This run uses the ASAP7 PDK with modified .lib files. The gates' delay, capacitance and power values were changed, so the results differ from those of the original ASAP7. The other PDK files (.lef, .gds, wire RC) are unchanged.

File: config.mk
export PLATFORM = asap7
export DESIGN_NAME = instr_fetch
export DESIGN_NICKNAME = d
export VERILOG_FILES = /design/src/rtl/instr_fetch.sv
export SDC_FILE = /design/constraint.sdc
export NUM_CORES = 1
export LEC_CHECK = 0
export BUFFER_PORTS_ARGS = -buffer_cell BUFx2_ASAP7_75t_R
export CORE_UTILIZATION = 54
export CORNER = TC
export CTS_BUF_LIST = BUFx2_ASAP7_75t_R
export DETAILED_ROUTE_END_ITERATION = 7
export PLACE_DENSITY = 0.93
export SLEW_MARGIN = 10
export SYNTH_ARGS = -nofsm -noshare
export SYNTH_HDL_FRONTEND = slang
export SYNTH_SLANG_ARGS = --single-unit
export TC_NLDM_LIB_FILES = /design/modified/asap7sc7p5t_AO_RVT_TT_nldm_211120.lib /design/modified/asap7sc7p5t_INVBUF_RVT_TT_nldm_220122.lib /design/modified/asap7sc7p5t_OA_RVT_TT_nldm_211120.lib /design/modified/asap7sc7p5t_SIMPLE_RVT_TT_nldm_211120.lib /design/modified/asap7sc7p5t_SEQ_RVT_TT_nldm_220123.lib
File: constraint.sdc
# times in ps, capacitances in fF
create_clock -name clk -period 880 [get_ports clk]
set_clock_uncertainty 10 [all_clocks]
set_input_delay 264 -clock clk [delete_from_list [all_inputs] [get_ports clk]]
set_output_delay 264 -clock clk [all_outputs]
set_load 5 [all_outputs]
File: src/rtl/instr_fetch.sv
// ---------------------------------------------------------------------------
// instr_fetch -- single-outstanding instruction fetch unit.
//
// Fetches one 32-bit instruction at a time and holds it for the
// decode/control/execute path. The FSM runs IDLE -> FETCH -> HOLD, then
// HOLD -> FETCH each time the held instruction retires. The next PC is
// either PC+4 or a word-aligned ALU redirect target.
//
// Optional feature (macro FETCH_MISALIGN_TRAP_EN):
//   defined   : a redirect with alu_target[1]=1 enters TRAP, raises the
//               sticky misalign flag and stops fetching until reset.
//   undefined : no misalign port and no TRAP state; alu_target[1:0] is
//               forced to 2'b00.
//
// Ports:
//   clk, rst_n          clock, asynchronous active-low reset
//   pcsel, alu_target   redirect select and target, sampled on retire only
//   instr_ready         downstream consumes the held instruction
//   imem_req/imem_addr  instruction memory read request and address
//   imem_ack/imem_rdata memory response for the outstanding request
//   instr, instr_valid  held instruction and its valid flag
//   pc, pc_plus4        address of the held instruction and pc+4
//   misalign            sticky misaligned-redirect flag (macro only)
// ---------------------------------------------------------------------------
module instr_fetch #(
    parameter logic [31:0] RESET_PC = 32'h0000_0000
) (
    input  logic        clk,
    input  logic        rst_n,
    input  logic        pcsel,
    input  logic [31:0] alu_target,
    input  logic        instr_ready,
    output logic        imem_req,
    output logic [31:0] imem_addr,
    input  logic        imem_ack,
    input  logic [31:0] imem_rdata,
    output logic [31:0] instr,
    output logic        instr_valid,
    output logic [31:0] pc,
    output logic [31:0] pc_plus4
`ifdef FETCH_MISALIGN_TRAP_EN
    ,
    output logic        misalign
`endif
);

    localparam logic [31:0] NOP = 32'h0000_0013;

`ifdef FETCH_MISALIGN_TRAP_EN
    typedef enum logic [1:0] {
        ST_IDLE  = 2'b00,
        ST_FETCH = 2'b01,
        ST_HOLD  = 2'b10,
        ST_TRAP  = 2'b11
    } state_t;
`else
    typedef enum logic [1:0] {
        ST_IDLE  = 2'b00,
        ST_FETCH = 2'b01,
        ST_HOLD  = 2'b10
    } state_t;
`endif

    state_t      state_r, state_nxt_s;
    logic        req_r, req_nxt_s;
    logic        valid_r, valid_nxt_s;
    logic [31:0] instr_r, instr_nxt_s;
    logic [31:0] pc_r, pc_nxt_s;
    logic [31:0] pc_plus4_r, pc_plus4_nxt_s;
    logic [31:0] target_s;
    logic        unused_tgt_bits_s;

    // Low target bits never reach the PC; bit 1 only feeds the trap check.
    assign unused_tgt_bits_s = ^alu_target[1:0];

    // Next fetch address on retire; redirect targets are always word aligned.
    assign target_s = pcsel ? {alu_target[31:2], 2'b00} : (pc_r + 32'd4);

`ifdef FETCH_MISALIGN_TRAP_EN
    logic misalign_r, misalign_nxt_s;
    logic trap_s;

    assign trap_s = pcsel & alu_target[1];
`endif

    // State register.
    always_ff @(posedge clk or negedge rst_n) begin
        if (!rst_n) begin
            state_r <= ST_IDLE;
        end else begin
            state_r <= state_nxt_s;
        end
    end

    // Next-state logic.
    always_comb begin
        state_nxt_s = state_r;
        case (state_r)
            ST_IDLE: begin
                state_nxt_s = ST_FETCH;
            end
            ST_FETCH: begin
                if (imem_ack) begin
                    state_nxt_s = ST_HOLD;
                end else begin
                    state_nxt_s = ST_FETCH;
                end
            end
            ST_HOLD: begin
                if (instr_ready) begin
`ifdef FETCH_MISALIGN_TRAP_EN
                    if (trap_s) begin
                        state_nxt_s = ST_TRAP;
                    end else begin
                        state_nxt_s = ST_FETCH;
                    end
`else
                    state_nxt_s = ST_FETCH;
`endif
                end else begin
                    state_nxt_s = ST_HOLD;
                end
            end
`ifdef FETCH_MISALIGN_TRAP_EN
            ST_TRAP: begin
                state_nxt_s = ST_TRAP;
            end
`endif
            default: begin
                state_nxt_s = ST_IDLE;
            end
        endcase
    end

    // Next values of the registered outputs, following the state transition.
    always_comb begin
        req_nxt_s      = req_r;
        valid_nxt_s    = valid_r;
        instr_nxt_s    = instr_r;
        pc_nxt_s       = pc_r;
        pc_plus4_nxt_s = pc_plus4_r;
`ifdef FETCH_MISALIGN_TRAP_EN
        misalign_nxt_s = misalign_r;
`endif
        case (state_r)
            ST_IDLE: begin
                req_nxt_s = 1'b1;
            end
            ST_FETCH: begin
                if (imem_ack) begin
                    instr_nxt_s = imem_rdata;
                    valid_nxt_s = 1'b1;
                    req_nxt_s   = 1'b0;
                end else begin
                    req_nxt_s   = 1'b1;
                end
            end
            ST_HOLD: begin
                if (instr_ready) begin
                    valid_nxt_s = 1'b0;
`ifdef FETCH_MISALIGN_TRAP_EN
                    if (trap_s) begin
                        misalign_nxt_s = 1'b1;
                        req_nxt_s      = 1'b0;
                    end else begin
                        req_nxt_s      = 1'b1;
                        pc_nxt_s       = target_s;
                        pc_plus4_nxt_s = target_s + 32'd4;
                    end
`else
                    req_nxt_s      = 1'b1;
                    pc_nxt_s       = target_s;
                    pc_plus4_nxt_s = target_s + 32'd4;
`endif
                end else begin
                    req_nxt_s = 1'b0;
                end
            end
`ifdef FETCH_MISALIGN_TRAP_EN
            ST_TRAP: begin
                req_nxt_s      = 1'b0;
                valid_nxt_s    = 1'b0;
                misalign_nxt_s = 1'b1;
            end
`endif
            default: begin
                req_nxt_s   = 1'b0;
                valid_nxt_s = 1'b0;
            end
        endcase
    end

    // Output registers; reset drops imem_req asynchronously, aborting a fetch.
    always_ff @(posedge clk or negedge rst_n) begin
        if (!rst_n) begin
            req_r      <= 1'b0;
            valid_r    <= 1'b0;
            instr_r    <= NOP;
            pc_r       <= RESET_PC;
            pc_plus4_r <= RESET_PC + 32'd4;
        end else begin
            req_r      <= req_nxt_s;
            valid_r    <= valid_nxt_s;
            instr_r    <= instr_nxt_s;
            pc_r       <= pc_nxt_s;
            pc_plus4_r <= pc_plus4_nxt_s;
        end
    end

`ifdef FETCH_MISALIGN_TRAP_EN
    // Sticky misalign flag, cleared only by reset.
    always_ff @(posedge clk or negedge rst_n) begin
        if (!rst_n) begin
            misalign_r <= 1'b0;
        end else begin
            misalign_r <= misalign_nxt_s;
        end
    end

    assign misalign = misalign_r;
`endif

    // The fetch address register doubles as the held-instruction PC.
    assign imem_req    = req_r;
    assign imem_addr   = pc_r;
    assign instr       = instr_r;
    assign instr_valid = valid_r;
    assign pc          = pc_r;
    assign pc_plus4    = pc_plus4_r;

endmodule
File: asap7_excerpts/config.mk
# From asap7/config.mk (excerpt)
# A value set with ?= is a default, which the design's own settings replace.
export DONT_USE_CELLS          = *x1p*_ASAP7* *xp*_ASAP7*
export DONT_USE_CELLS          += SDF* ICG*
export PLACE_DENSITY ?= 0.60
export MIN_ROUTING_LAYER       ?= M2
export MIN_CLK_ROUTING_LAYER   ?= M4
export MAX_ROUTING_LAYER       ?= M7
File: asap7_excerpts/tech.lef
# From asap7/lef/asap7_tech_1x_201209.lef (excerpt)
LAYER M2
  TYPE ROUTING ;
  DIRECTION HORIZONTAL ;
  WIDTH 0.018 ;
  PITCH 0.045 0.036 ;
END M2
LAYER M3
  TYPE ROUTING ;
  DIRECTION VERTICAL ;
  PITCH 0.036 ;
  WIDTH 0.018 ;
END M3
LAYER M4
  TYPE ROUTING ;
  DIRECTION HORIZONTAL ;
  PITCH 0.048 ;
  WIDTH 0.024 ;
END M4
LAYER M5
  TYPE ROUTING ;
  DIRECTION VERTICAL ;
  PITCH 0.048 ;
  WIDTH 0.024 ;
END M5
LAYER M6
  TYPE ROUTING ;
  DIRECTION HORIZONTAL ;
  PITCH 0.064 ;
  WIDTH 0.032 ;
END M6
LAYER M7
  TYPE ROUTING ;
  DIRECTION VERTICAL ;
  PITCH 0.064 ;
  WIDTH 0.032 ;
  TYPE ROUTING ;
  DIRECTION VERTICAL ;
END M7
# From asap7/lef/asap7sc7p5t_28_R_1x_220121a.lef (excerpt)
SITE asap7sc7p5t
  CLASS CORE ;
  SIZE 0.054 BY 0.270 ;
END asap7sc7p5t
File: asap7_excerpts/setRC.tcl
# From asap7/setRC.tcl (excerpt)
# kohm/um and fF/um, for estimates until the routed wires are extracted.
set_layer_rc -layer M2 -resistance 4.62311E-02 -capacitance 1.84542E-01
set_layer_rc -layer M3 -resistance 3.63251E-02 -capacitance 1.53955E-01
set_layer_rc -layer M4 -resistance 2.03083E-02 -capacitance 1.89434E-01
set_layer_rc -layer M5 -resistance 1.93005E-02 -capacitance 1.71593E-01
set_layer_rc -layer M6 -resistance 1.18619E-02 -capacitance 1.76146E-01
set_layer_rc -layer M7 -resistance 1.25311E-02 -capacitance 1.47030E-01
set_wire_rc -signal -resistance 3.23151E-02 -capacitance 1.73323E-01
set_wire_rc -clock -resistance 5.13971E-02 -capacitance 1.44549E-01
File: asap7_excerpts/modified/cells.lib
/* modified .lib (not the original values) */
/* Excerpt of the modified library that the flow read. It holds, for a selection of cell families,
   the type with the most instances after synthesis (run 1). Some cells of the worst setup path
   after synthesis (run 1) are included. Some of that path's arcs have their delay table, with only
   the index points near the path's slews and loads. Where several tables fit an arc's edges, the
   slowest sets its delay; tables that set no delay on this path are left out. The other tables are
   samples, cut to their first index points. All files have the units and conditions of the first.
   Other cells, attributes and tables are omitted. */
/* /design/modified/asap7sc7p5t_AO_RVT_TT_nldm_211120.lib (modified) */
library (asap7sc7p5t_AO_RVT_TT_nldm_211120) {
  delay_model : table_lookup;
  capacitive_load_unit (1,ff);
  leakage_power_unit : "1pW";
  time_unit : "1ps";
  voltage_unit : "1V";
  nom_voltage : 0.7;
  lu_table_template (delay_template_7x7_x1) {
    variable_1 : input_net_transition;
    variable_2 : total_output_net_capacitance;
  }
  power_lut_template (power_template_7x7_x1) {
    variable_1 : input_transition_time;
    variable_2 : total_output_net_capacitance;
  }
  cell (AO21x1_ASAP7_75t_R) {
    area : 0.08748;
    leakage_power () {
      value : 149.24;
    }
    pin (Y) {
      direction : output;
      function : "(A1 * A2) + (B)";
      internal_power () {
        related_pin : "B";
        when : "(!A1 * !A2)";
        rise_power (power_template_7x7_x1) {
          index_1 ("5, 10");
          index_2 ("0.72, 1.44");
          values ( \
            "0.0656968, 0.0683319", \
            "0.0629928, 0.065479" \
          );
        }
      }
    }
    pin (A1) {
      direction : input;
      capacitance : 0.800676;
    }
    pin (A2) {
      direction : input;
      capacitance : 0.820829;
    }
    pin (B) {
      direction : input;
      capacitance : 0.821861;
    }
  }
  cell (AO222x2_ASAP7_75t_R) {
    area : 0.17496;
    pin (Y) {
      direction : output;
      function : "(A1 * A2) + (B1 * B2) + (C1 * C2)";
      timing () {
        related_pin : "B2";
        timing_sense : positive_unate;
        timing_type : combinational;
        when : "(A1 * !A2 * B1 * C1 * !C2)";
        cell_fall (delay_template_7x7_x1) {
          index_1 ("5, 10, 20");
          index_2 ("1.44, 2.88, 5.76");
          values ( \
            "46.9473, 51.8778, 59.6093", \
            "48.4522, 53.3849, 61.078", \
            "51.2498, 56.1713, 63.925" \
          );
        }
      }
    }
    pin (A1) {
      direction : input;
      capacitance : 0.789061;
    }
    pin (A2) {
      direction : input;
      capacitance : 0.741119;
    }
    pin (B1) {
      direction : input;
      capacitance : 0.783933;
    }
    pin (B2) {
      direction : input;
      capacitance : 0.718626;
    }
    pin (C1) {
      direction : input;
      capacitance : 0.848367;
    }
    pin (C2) {
      direction : input;
      capacitance : 0.785933;
    }
  }
}
/* /design/modified/asap7sc7p5t_INVBUF_RVT_TT_nldm_220122.lib (modified) */
library (asap7sc7p5t_INVBUF_RVT_TT_nldm_211120) {
  lu_table_template (delay_template_7x7_x1) {
    variable_1 : input_net_transition;
    variable_2 : total_output_net_capacitance;
  }
  power_lut_template (power_template_7x7_x1) {
    variable_1 : input_transition_time;
    variable_2 : total_output_net_capacitance;
  }
  cell (BUFx2_ASAP7_75t_R) {
    area : 0.0729;
    leakage_power () {
      value : 128.24;
    }
    pin (Y) {
      direction : output;
      function : "A";
      timing () {
        related_pin : "A";
        timing_sense : positive_unate;
        timing_type : combinational;
        cell_rise (delay_template_7x7_x1) {
          index_1 ("5, 10");
          index_2 ("2.88, 5.76, 11.52");
          values ( \
            "22.3392, 28.9302, 41.5485", \
            "24.2234, 30.9352, 43.4784" \
          );
        }
      }
      internal_power () {
        related_pin : "A";
        rise_power (power_template_7x7_x1) {
          index_1 ("5, 10");
          index_2 ("1.44, 2.88, 5.76");
          values ( \
            "0.0921103, 0.0965151, 0.100493", \
            "0.0901784, 0.0942176, 0.098722" \
          );
        }
      }
    }
    pin (A) {
      direction : input;
      capacitance : 0.528936;
    }
  }
  cell (INVx1_ASAP7_75t_R) {
    area : 0.04374;
    leakage_power () {
      value : 72.1339;
    }
    pin (Y) {
      direction : output;
      function : "!A";
      timing () {
        related_pin : "A";
        timing_sense : negative_unate;
        timing_type : combinational;
        cell_fall (delay_template_7x7_x1) {
          index_1 ("40, 80, 160");
          index_2 ("2.88, 5.76, 11.52");
          values ( \
            "25.3207, 36.1005, 55.2647", \
            "34.1925, 48.5568, 70.0773", \
            "45.6965, 65.6401, 94.8931" \
          );
        }
      }
    }
    pin (A) {
      direction : input;
      capacitance : 0.619928;
    }
  }
}
/* /design/modified/asap7sc7p5t_OA_RVT_TT_nldm_211120.lib (modified) */
library (asap7sc7p5t_OA_RVT_TT_nldm_211120) {
  lu_table_template (delay_template_7x7_x1) {
    variable_1 : input_net_transition;
    variable_2 : total_output_net_capacitance;
  }
  cell (OA21x2_ASAP7_75t_R) {
    area : 0.10206;
    leakage_power () {
      value : 195.604;
    }
    pin (Y) {
      direction : output;
      function : "(A1 * B) + (A2 * B)";
      timing () {
        related_pin : "A1";
        timing_sense : positive_unate;
        timing_type : combinational;
        cell_rise (delay_template_7x7_x1) {
          index_1 ("5, 10, 20");
          index_2 ("1.44, 2.88");
          values ( \
            "19.1418, 22.4886", \
            "20.522, 23.8665", \
            "23.526, 26.8198" \
          );
        }
      }
    }
    pin (A1) {
      direction : input;
      capacitance : 0.715542;
    }
    pin (A2) {
      direction : input;
      capacitance : 0.754509;
    }
    pin (B) {
      direction : input;
      capacitance : 0.738724;
    }
  }
}
/* /design/modified/asap7sc7p5t_SIMPLE_RVT_TT_nldm_211120.lib (modified) */
library (asap7sc7p5t_SIMPLE_RVT_TT_nldm_211120) {
  lu_table_template (delay_template_7x7_x1) {
    variable_1 : input_net_transition;
    variable_2 : total_output_net_capacitance;
  }
  cell (AND2x2_ASAP7_75t_R) {
    area : 0.08748;
    leakage_power () {
      value : 215.692;
    }
    pin (Y) {
      direction : output;
      function : "(A * B)";
      timing () {
        related_pin : "B";
        timing_sense : positive_unate;
        timing_type : combinational;
        cell_fall (delay_template_7x7_x1) {
          index_1 ("40, 80");
          index_2 ("1.44, 2.88, 5.76");
          values ( \
            "32.3742, 35.7329, 41.2907", \
            "41.9282, 45.5063, 51.385" \
          );
        }
      }
    }
    pin (A) {
      direction : input;
      capacitance : 0.628324;
    }
    pin (B) {
      direction : input;
      capacitance : 0.684219;
    }
  }
  cell (NAND2x1_ASAP7_75t_R) {
    area : 0.08748;
    leakage_power () {
      value : 171.523;
    }
    pin (Y) {
      direction : output;
      function : "(!A) + (!B)";
      timing () {
        related_pin : "A";
        timing_sense : negative_unate;
        timing_type : combinational;
        cell_rise (delay_template_7x7_x1) {
          index_1 ("5, 10, 20");
          index_2 ("0.72, 1.44");
          values ( \
            "15.3581, 19.7451", \
            "17.8969, 22.4279", \
            "23.311, 27.7567" \
          );
        }
      }
    }
    pin (A) {
      direction : input;
      capacitance : 1.02979;
    }
    pin (B) {
      direction : input;
      capacitance : 1.02994;
    }
  }
  cell (NOR2x1_ASAP7_75t_R) {
    area : 0.08748;
    leakage_power () {
      value : 126.377;
    }
    pin (Y) {
      direction : output;
      function : "(!A * !B)";
      timing () {
        related_pin : "A";
        timing_sense : negative_unate;
        timing_type : combinational;
        cell_rise (delay_template_7x7_x1) {
          index_1 ("5, 10, 20");
          index_2 ("0.72, 1.44");
          values ( \
            "10.2557, 13.356", \
            "11.9173, 15.042", \
            "14.5553, 18.0323" \
          );
        }
      }
    }
    pin (A) {
      direction : input;
      capacitance : 1.06144;
    }
    pin (B) {
      direction : input;
      capacitance : 1.07821;
    }
  }
  cell (OR3x1_ASAP7_75t_R) {
    area : 0.08748;
    leakage_power () {
      value : 120.52;
    }
    pin (Y) {
      direction : output;
      function : "(A) + (B) + (C)";
    }
    pin (A) {
      direction : input;
      capacitance : 0.739386;
    }
    pin (B) {
      direction : input;
      capacitance : 0.691328;
    }
    pin (C) {
      direction : input;
      capacitance : 0.691685;
    }
  }
  cell (OR5x2_ASAP7_75t_R) {
    area : 0.13122;
    pin (Y) {
      direction : output;
      function : "(A) + (B) + (C) + (D) + (E)";
      timing () {
        related_pin : "D";
        timing_sense : positive_unate;
        timing_type : combinational;
        cell_fall (delay_template_7x7_x1) {
          index_1 ("40, 80");
          index_2 ("1.44, 2.88, 5.76");
          values ( \
            "81.3944, 88.2512, 99.0145", \
            "89.3612, 96.2866, 107.056" \
          );
        }
      }
    }
    pin (A) {
      direction : input;
      capacitance : 0.646381;
    }
    pin (B) {
      direction : input;
      capacitance : 0.586847;
    }
    pin (C) {
      direction : input;
      capacitance : 0.584542;
    }
    pin (D) {
      direction : input;
      capacitance : 0.58644;
    }
    pin (E) {
      direction : input;
      capacitance : 0.632741;
    }
  }
  cell (TIEHIx1_ASAP7_75t_R) {
    area : 0.04374;
    leakage_power () {
      value : 0.964516;
    }
    pin (H) {
      direction : output;
      function : "1";
    }
  }
  cell (XNOR2x2_ASAP7_75t_R) {
    area : 0.16038;
    leakage_power () {
      value : 222.345;
    }
    pin (Y) {
      direction : output;
      function : "(A * B) + (!A * !B)";
      timing () {
        related_pin : "A";
        timing_sense : positive_unate;
        timing_type : combinational;
        when : "B";
        cell_rise (delay_template_7x7_x1) {
          index_1 ("5, 10, 20");
          index_2 ("1.44, 2.88, 5.76");
          values ( \
            "22.791, 26.6373, 33.2426", \
            "23.9926, 27.8385, 34.4451", \
            "26.3324, 30.1655, 36.7475" \
          );
        }
      }
    }
    pin (A) {
      direction : input;
      capacitance : 1.4298;
    }
    pin (B) {
      direction : input;
      capacitance : 1.38231;
    }
  }
}
/* /design/modified/asap7sc7p5t_SEQ_RVT_TT_nldm_220123.lib (modified) */
library (asap7sc7p5t_SEQ_RVT_TT_nldm_220123) {
  lu_table_template (delay_template_7x7) {
    variable_1 : input_net_transition;
    variable_2 : total_output_net_capacitance;
  }
  power_lut_template (passive_power_template_7x1) {
    variable_1 : input_transition_time;
  }
  cell (DFFASRHQNx1_ASAP7_75t_R) {
    area : 0.37908;
    leakage_power () {
      value : 256.814;
    }
    pin (QN) {
      direction : output;
      function : "IQN";
      timing () {
        related_pin : "CLK";
        timing_sense : non_unate;
        timing_type : rising_edge;
        cell_rise (delay_template_7x7) {
          index_1 ("5, 10, 20");
          index_2 ("0.72, 1.44, 2.88");
          values ( \
            "62.5689, 68.8966, 79.302", \
            "64.6731, 70.9986, 81.4111", \
            "68.7666, 75.1133, 85.5146" \
          );
        }
      }
    }
    pin (CLK) {
      direction : input;
      capacitance : 0.509189;
      internal_power () {
        when : "(!D * !RESETN * !SETN * !QN)";
        rise_power (passive_power_template_7x1) {
          index_1 ("5, 10");
          values ( \
            "0.250993, 0.248262" \
          );
        }
      }
    }
    pin (D) {
      direction : input;
      capacitance : 0.617847;
    }
    pin (RESETN) {
      direction : input;
      capacitance : 0.813769;
    }
    pin (SETN) {
      direction : input;
      capacitance : 1.1874;
    }
    ff (IQN,IQNN) {
      clear : "!SETN";
      clocked_on : "CLK";
      next_state : "!D";
      preset : "!RESETN";
    }
  }
}
The following results are with the modified .lib, not the original.
---- Use of the excerpt's cells after synthesis (run 1) ----
instances and area
  cell type                      count  area (um2)
  INVx1                          105    4.593
  DFFASRHQNx1                    95     36.013
  BUFx2                          73     5.322
  AO21x1                         67     5.861
  NOR2x1                         50     4.374
  OA21x2                         41     4.184
  AND2x2                         40     3.499
  NAND2x1                        33     2.887
  OR3x1                          26     2.274
  XNOR2x2                        12     1.925
  OR5x2                          2      0.262
  AO222x2                        1      0.175
  TIEHIx1                        1      0.044
  types not in the excerpt (28)  158    19.902
  total                          704    91.315

---- Cell delays on the worst setup path before layout (run 1) ----
No wires, ideal clock.
start of the path
  kind .................................... input -> register
  input arrival ........................... 264.0 ps
arc by arc
  cell type  arc    transitions  slew at the input (ps)  load capacitance (fF)  arc delay (ps)
  BUFx2      A->Y   rise->rise   0.0                     7.91                   31.7
  INVx1      A->Y   rise->fall   41.6                    6.25                   38.2
  AND2x2     B->Y   fall->fall   49.5                    0.72                   32.9
  AO222x2    B2->Y  fall->fall   9.5                     2.67                   52.5
  OR5x2      A->Y   fall->fall   22.5                    5.14                   82.2
  OR5x2      D->Y   fall->fall   44.7                    5.34                   98.4
  OR3x2      C->Y   fall->fall   45.7                    3.24                   63.3
  OR5x1      E->Y   fall->fall   28.6                    1.47                   71.9
  AO31x2     A3->Y  fall->fall   28.9                    0.61                   27.3
end of the path
  arrival time ............................ 762.4 ps
  data required time ...................... 860.0 ps
  slack ................................... 97.7 ps

The following results are with the modified .lib, not the original.
==> flow_metrics.tcl, run 1 <==
set metrics [dict create \
    worst_pin_slew_ps 238 \
    nets 1001 \
    ys.flop_type "DFFASRHQNx1" \
    timing.critical_path.from_type "flop" \
    yosys.area.top_type "DFFASRHQNx1" \
    viasPerCell 7.00 \
    path_buf_inv 0 \
    area_delta_synth_final_pct 18.9 \
    critical-path-max-stage-delay_ps 123 \
    ant_nets 0 \
    end_kind "flop" \
    crit_slowest_cell "DFFASRHQNx1" \
    fmax_ghz 1.30 \
    start_util_pct 55.5 \
    status "complete, no violations" \
    drc 0 \
    cp_max_fo 11 \
    die_h_um 15.0 \
    rows 47 \
    yosysMostFrequentCell "INVx1" \
    clock-root-buffer "BUFx2" \
    crit_chain "OR5x1 -> OR3x1 -> OR4x1 -> AO221x1 -> OR5x1 -> OR3x2 -> OR3x1 -> AO221x2" \
    htreeDepth 3 \
    insertion_delay_ps 83 \
    numCtsBuffers 9 \
    final_hold_viol_count 0 \
    grt_pass1_vias 6460 \
    dp_worst_setup_slack_ps 68.5 \
    grt.busiest_layer "M2" \
    arrival_ps 838 \
    critPathKind "reg -> reg" \
    grtUsagem2_pct 25.3 \
    grtUsagem3_pct 20.7 \
    slew_headroom_pct 25.7 \
    design.die.area_um2 225 \
    cellPowerDensity_mw_per_mm2 7220 \
    wire_per_inst_um 1.98 \
    synth_top_area_share_pct 39.4 \
    drive_gt1_share_pct 37.0 \
    rsz0062_at_grt "no" \
    antennaDiodeCount 0 \
    cts_hold_buf 0 \
    nFillCells 846 \
    core_area_um2 164 \
    path_clk_slew_ps 59 \
    hpwl_um 1570 \
    ys_async_sr_fraction_pct 100 \
    crit_family "simple AND/OR/NAND/NOR gates" \
    gp_congestion 0.573 \
    cts_tree "done" \
    postCtsSetupBuffers 0 \
    synth_seq_area_share_pct 39.4 \
    finalCritPeriodShare_pct 87.1 \
    synth_common_cells "105 x INVx1, 95 x DFFASRHQNx1, 73 x BUFx2, 67 x AO21x1, 50 x NOR2x1" \
    routed_wl_um 2040 \
    grt_pass1_wl_um 3200 \
    vias 7212 \
    synthesis.area_um2 91.3 \
    critical_path_required_ps 951 \
    final_max_slew_viol_count 0 \
    finalSetupViolCount 0 \
    io_pins 199 \
    layout_setup_ws_ps 113 \
    synth-seq-cells 95 \
    worstHoldPathType "reg -> reg" \
    synth-warning-count 1 \
    stdcell_area_um2 109 \
    cts.path.max_buffers 2 \
    port_buffers 190 \
    fin_tns_setup_ps 0 \
    globalRoutem4Util_pct 4.56 \
    grt.total_usage_pct 10.9 \
    postSynthCellCount 704 \
    numClockSinks 95 \
    grt_max_degree 50 \
    peakVddDrop_mv 1.85 \
    synth_area_leaders "DFFASRHQNx1 39%, AO21x1 6.4%, BUFx2 5.8%" \
    drv_cap 0 \
    firstDrtPassIters 4 \
    p_leak_nw 79.8 \
    drt-initial-drc-count 201 \
    whs_ps 56.5 \
    synth.avg_cell_area_um2 0.130 \
    cts.repair.resized 0 \
    fin_util_pct 66.0 \
    final.min_clock_period_ps 767 \
    ys_types 41 \
    fp.dieW_um 15.0 \
    grt.overflow.total 0 \
    dpl_cell_area_um2 107 \
]
==> metrics by stage <==
step	power (mW)	instances
5_1_grt	0.812	1031
6_report	0.784	1031
3_3_place_gp	0.721	1015
3_5_place_dp	0.728	1015
4_1_cts	0.784	1031
2_1_floorplan	0.650	803
==> kinds of logic after synthesis <==
kind of cell	after synthesis	synth area share, %
flops	95	39.4
other cells	2	0.0958
xor+xnor	16	2.81
compound gates	181	22.5
buf+inv	189	12.3
simple gates	221	22.9
==> state kept, by name, indices dropped and copies added (netlist names) <==
name,flops
state_r,2
imem_addr,30
instr_valid,1
pc_plus4,30
instr,32
==> final cells by class <==
class	instances	area [um^2]	area share (%)
clock inverter	7	1.09	1.01
tap	94	2.74	2.52
tie	101	4.42	4.07
multi-input combinational	418	44.0	40.5
inverter	105	4.59	4.23
sequential	95	36.0	33.2
timing repair buffer	202	15.0	13.8
clock buffer	9	0.656	0.604
==> layer usage <==
layer	share of wire, %	wire length, um
M4	16	325
M5	3.8	78
M3	47	951
M6	0	0
M7	0	0
M2	34	685
==> power breakdown <==
part           switching (mW)  internal, mW  total, mW
clock network          0.0512       0.00877     0.0600
logic                   0.332         0.124      0.456
registers              0.0692         0.199      0.268
==> worst paths after layout <==
| check | endpoint | startpoint | slack [ps] | depth (start not counted) |
|---|---|---|---|---|
| worst max-delay path | pc_plus4[26] | imem_addr[4] | 113 | 8 |
| worst min-delay path | pc_plus4[21] | pc_plus4[21] | 56 | 1 |
| worst max register to register | pc_plus4[26] | imem_addr[4] | 113 | 8 |
| worst min register to register | pc_plus4[21] | pc_plus4[21] | 56 | 1 |
| max in group asynchronous | imem_addr[24] | rst_n | 516 | 2 |
| min in group asynchronous | instr[5] | rst_n | 188 | 1 |
==> cell usage in the layout (no fill, tap or decap), types with 9 or more instances in the layout <==
cell	n
AND3x1	14
OR3x1	26
BUFx3	11
AO21x1	67
OR4x1	17
OA21x2	41
OR5x1	11
DFFASRHQNx1	95
NAND2x1	33
NOR2x1	50
BUFx2	198
AOI21x1	18
XNOR2x2	12
TIEHIx1	95
OR2x2	10
NOR3x1	9
AND2x2	40
OAI21x1	17
INVx1	105
No activity file was read; power rests on OpenSTA's default activity.
==> run 2, diff against run 1 <==
--- a/config.mk
+++ b/config.mk
@@ -11,6 +11,7 @@
 export CTS_BUF_LIST = BUFx2_ASAP7_75t_R
 export DETAILED_ROUTE_END_ITERATION = 7
 export PLACE_DENSITY = 0.93
+export RECOVER_POWER = 25
 export SLEW_MARGIN = 10
 export SYNTH_ARGS = -nofsm -noshare
 export SYNTH_HDL_FRONTEND = slang
The following results are with the modified .lib, not the original.
==> flow_metrics.tcl, run 2 (same netlist as run 1, synthesis figures left out) <==
set metrics [dict create \
    status "complete, no violations" \
    min_delay_path_depth 1 \
    critical-path-max-stage-delay_ps 123 \
    die_h_um 15.0 \
    fp.dieW_um 15.0 \
    slew_headroom_pct 15.8 \
    peakVddDrop_mv 1.85 \
    final_hold_viol_count 0 \
    crit_chain "OR5x1 -> OR3x1 -> OR4x1 -> AO221x1 -> OR5x1 -> OR3x2 -> OR3x1 -> AO221x2" \
    cts_tree "done" \
    numClockSinks 95 \
    hpwl_um 1570 \
    layout_commonest_cell "BUFx2" \
    final.min_clock_period_ps 765 \
    min_to "pc_plus4[21]" \
    finalPower_mw 0.784 \
    r2r_setup_slack_ps 115 \
    cts.path.max_buffers 2 \
    rows 47 \
    dpl_cell_area_um2 107 \
    final_max_slew_viol_count 0 \
    stdcell_count 1031 \
    arrival_ps 836 \
    vias 7153 \
    nets 1001 \
    area_delta_synth_final_pct 18.8 \
    end_kind "flop" \
    design.die.area_um2 225 \
    gp_congestion 0.573 \
    worstHoldPathType "reg -> reg" \
    grt.overflow.total 0 \
    ant_nets 0 \
    path_buf_inv 0 \
    drc 0 \
    drt-initial-drc-count 205 \
    layout_common_cells "201 x BUFx2, 105 x INVx1, 95 x DFFASRHQNx1, 95 x TIEHIx1, 67 x AO21x1" \
    p_leak_nw 79.7 \
    port_buffers 190 \
    antennaDiodeCount 0 \
    critPathKind "reg -> reg" \
    cellPowerDensity_mw_per_mm2 7220 \
    drv_cap 0 \
    core_area_um2 164 \
    fin_util_pct 66.0 \
    numCtsBuffers 9 \
    clock-root-buffer "BUFx2" \
    cts_hold_buf 0 \
    postCtsSetupBuffers 0 \
    finalCritPeriodShare_pct 86.9 \
    grt_max_degree 50 \
    timing.critical_path.from_type "flop" \
    path_clk_slew_ps 59 \
    insertion_delay_ps 83 \
    fmax_ghz 1.31 \
    hp-start "pc_plus4[21]" \
    fin_tns_setup_ps 0 \
    reg2reg_to "pc_plus4[26]" \
    cp_max_fo 11 \
    crit_family "simple AND/OR/NAND/NOR gates" \
    firstDrtPassIters 4 \
    rsz0062_at_grt "no" \
    worst_pin_slew_ps 270 \
    drive_gt1_share_pct 37.0 \
    stdcell_area_um2 109 \
    grt_pass1_vias 6460 \
    start_util_pct 55.5 \
    largest_register_ff_count 32 \
    r2r-start "imem_addr[4]" \
    dp.cells 1015 \
    grt.total_usage_pct 10.9 \
    grt_pass1_wl_um 3200 \
    critical_path_required_ps 951 \
    ff2ff_path_depth 8 \
    routed_wl_um 2040 \
    cts.repair.resized 0 \
    io_pins 199 \
    wire_per_inst_um 1.98 \
    viasPerCell 6.94 \
    finalSetupViolCount 0 \
    crit_slowest_cell "DFFASRHQNx1" \
    htreeDepth 3 \
]
[run 2: changes by cell type in the layout (fill, tap and decap cells not counted)]
| cell | before | now |
|---|---|---|
| BUFx2 | 198 | 201 |
| BUFx3 | 11 | 8 |
[run 2: area by class of cell]
cell class                      instances  area (um^2)
Tie cell                              101         4.42
Sequential cell                        95         36.0
Multi-Input combinational cell        418         44.0
Tap cell                               94         2.74
Clock inverter                          7         1.09
Clock buffer                            9        0.656
Inverter                              105         4.59
Fill cell                             849         55.9
Timing Repair Buffer                  202         15.0
[run 2: where the power goes]
group          switching [mW]  total [mW]  internal [mW]
Combinational           0.331       0.455          0.124
Clock                  0.0508      0.0596        0.00876
Sequential             0.0694       0.269          0.199
Total                   0.452       0.784          0.332
[run 2: worst reg2reg max path, stage by stage (launching register included)]
cell and delay [ps]:
DFFASRHQNx1 123, OR5x1 121, OR3x1 111, OR4x1 73, AO221x1 44, OR5x1 97
OR3x2 82, OR3x1 60, AO221x2 45
[run 2: worst max-delay path by stage]
stage,cells past startpoint,to,slack [ps],start
after global routing,8,pc_plus4[26],105,imem_addr[7]
after detailed placement,10,pc_plus4[26],68,pcsel
after floorplan,9,pc_plus4[29],98,pcsel
after CTS,8,pc_plus4[26],119,imem_addr[7]
after global placement,10,pc_plus4[26],73,pcsel
final,8,pc_plus4[26],115,imem_addr[4]
[run 2: routing by layer]
metal | vias to the layer above | GRT usage [%] | wire, um
M1 | 2650 | - | -
M5 | 0 | 3.02 | 80
M6 | 0 | 0 | 0
M7 | - | 0 | 0
M4 | 99 | 4.56 | 314
M3 | 592 | 20.7 | 952
M2 | 3812 | 25.3 | 691
[run 2: metrics by stage]
stage	hold WS [ps]	setup slack [ps]
6_report	56.5	115
2_1_floorplan	56.9	97.7
3_5_place_dp	59.2	68.5
4_1_cts	56.1	119
3_3_place_gp	58.5	73.3
5_1_grt	58.9	105
==> run 3, diff against run 2 <==
--- a/config.mk
+++ b/config.mk
@@ -6,11 +6,13 @@
 export NUM_CORES = 1
 export LEC_CHECK = 0
 export BUFFER_PORTS_ARGS = -buffer_cell BUFx2_ASAP7_75t_R
-export CORE_UTILIZATION = 54
+export CELL_PAD_IN_SITES_DETAIL_PLACEMENT = 0
+export CELL_PAD_IN_SITES_GLOBAL_PLACEMENT = 2
+export CORE_UTILIZATION = 34
 export CORNER = TC
 export CTS_BUF_LIST = BUFx2_ASAP7_75t_R
 export DETAILED_ROUTE_END_ITERATION = 7
-export PLACE_DENSITY = 0.93
+export PLACE_DENSITY = 0.94
 export RECOVER_POWER = 25
 export SLEW_MARGIN = 10
 export SYNTH_ARGS = -nofsm -noshare
The following results are with the modified .lib, not the original.
==> flow_metrics.tcl, run 3 (same netlist as run 1, synthesis figures left out) <==
set metrics [dict create \
    postCtsSetupBuffers 0 \
    numCtsBuffers 9 \
    final_hold_viol_count 0 \
    fin_util_pct 41.4 \
    min_delay_path_depth 1 \
    grt_pass1_vias 6348 \
    fp.dieW_um 18.4 \
    grt.overflow.total 0 \
    peakVddDrop_mv 2.53 \
    worst_pin_slew_ps 318 \
    drive_gt1_share_pct 37.0 \
    design.die.area_um2 338 \
    antennaDiodeCount 0 \
    start_util_pct 34.5 \
    critical-path-max-stage-delay_ps 125 \
    vias 7040 \
    end_kind "flop" \
    routed_wl_um 2220 \
    rsz0062_at_grt "no" \
    final.min_clock_period_ps 753 \
    grt_max_degree 59 \
    slew_headroom_pct 0.761 \
    ff2ff_path_depth 8 \
    crit_family "simple AND/OR/NAND/NOR gates" \
    wl_m3_um 967 \
    route.m4.wl_um 258 \
    nets 1001 \
    grt_pass1_wl_um 3420 \
    layout_commonest_cell "BUFx2" \
    drt-initial-drc-count 199 \
    layout_common_cells "200 x BUFx2, 105 x INVx1, 95 x DFFASRHQNx1, 95 x TIEHIx1, 67 x AO21x1" \
    path_clk_slew_ps 58 \
    whs_ps 56.0 \
    fin_tns_setup_ps 0 \
    htreeDepth 3 \
    p_leak_nw 80.2 \
    port_buffers 190 \
    hpwl_um 1680 \
    firstDrtPassIters 4 \
    die_h_um 18.4 \
    cts_hold_buf 0 \
    finalSetupViolCount 0 \
    r2r_setup_slack_ps 127 \
    rows 60 \
    reg2reg_to "pc_plus4[26]" \
    cellPowerDensity_mw_per_mm2 7180 \
    gp_congestion 0.538 \
    hp-start "pc_plus4[10]" \
    clock-root-buffer "BUFx2" \
    status "complete, no violations" \
    viasPerCell 6.66 \
    worstHoldPathType "reg -> reg" \
    largest_register_ff_count 32 \
    critPathKind "reg -> reg" \
    wire_per_inst_um 2.10 \
    min_to "pc_plus4[10]" \
    wl_m2_um 919 \
    arrival_ps 829 \
    numClockSinks 95 \
    routed.top_layer "M5" \
    cts.path.max_buffers 2 \
    area_delta_synth_final_pct 20.1 \
    final_max_slew_viol_count 0 \
    drv_cap 0 \
    timing.critical_path.from_type "flop" \
    finalPower_mw 0.788 \
    insertion_delay_ps 85 \
    finalCritPeriodShare_pct 85.6 \
    ant_nets 0 \
    cts_tree "done" \
    r2r-start "imem_addr[4]" \
    io_pins 199 \
    crit_chain "OR5x1 -> OR3x2 -> AO222x2 -> OR5x2 -> OR5x2 -> OR3x2 -> OR3x1 -> AO221x2" \
    path_buf_inv 0 \
    grt.total_usage_pct 7.82 \
    core_area_um2 265 \
    cp_max_fo 8 \
    cts.repair.resized 0 \
    crit_slowest_cell "DFFASRHQNx1" \
    critical_path_required_ps 955 \
    drc 0 \
    fmax_ghz 1.33 \
    nFillCells 1427 \
]
[run 3: layer usage]
metal,vias up,global-route usage (%)
M5,0,2.27
M7,-,0
M6,0,0
M2,3843,20.1
M4,85,2.60
M3,462,13.8
M1,2650,-
[run 3: report_power, final]
| part | switching [mW] | leakage (nW) | internal [mW] | total [mW] |
|---|---|---|---|---|
| combinational | 0.333 | 63.1 | 0.124 | 0.457 |
| sequential | 0.0670 | 15.1 | 0.199 | 0.266 |
| clock | 0.0546 | 1.97 | 0.00955 | 0.0642 |
[run 3: how the worst max path moves through the flow]
stage	end	from	depth (start not counted)	slack (ps)
3_3_place_gp	pc_plus4[26]	pcsel	10	65
6_report	pc_plus4[26]	imem_addr[4]	8	127
3_5_place_dp	pc_plus4[26]	pcsel	10	62
5_1_grt	pc_plus4[26]	imem_addr[4]	8	114
4_1_cts	pc_plus4[26]	imem_addr[4]	8	128
2_1_floorplan	pc_plus4[29]	pcsel	9	98
[run 3: per-stage QoR]
stage	worst slack [ps]	instances	instance area (um^2)
floorplan	97.7	803	95.6
global placement	64.8	1041	108
detailed placement	62.4	1041	108
CTS	128	1057	110
global route	114	1057	110
finish	127	1057	110
[run 3: final cells by class]
class	instances	area, um^2	share of cell area (%)
multi-input combinational	418	44.0	40.1
sequential	95	36.0	32.8
timing repair buffer	202	15.1	13.7
inverter	105	4.59	4.19
tie	101	4.42	4.03
tap	120	3.50	3.19
clock inverter	7	1.40	1.28
clock buffer	9	0.656	0.598
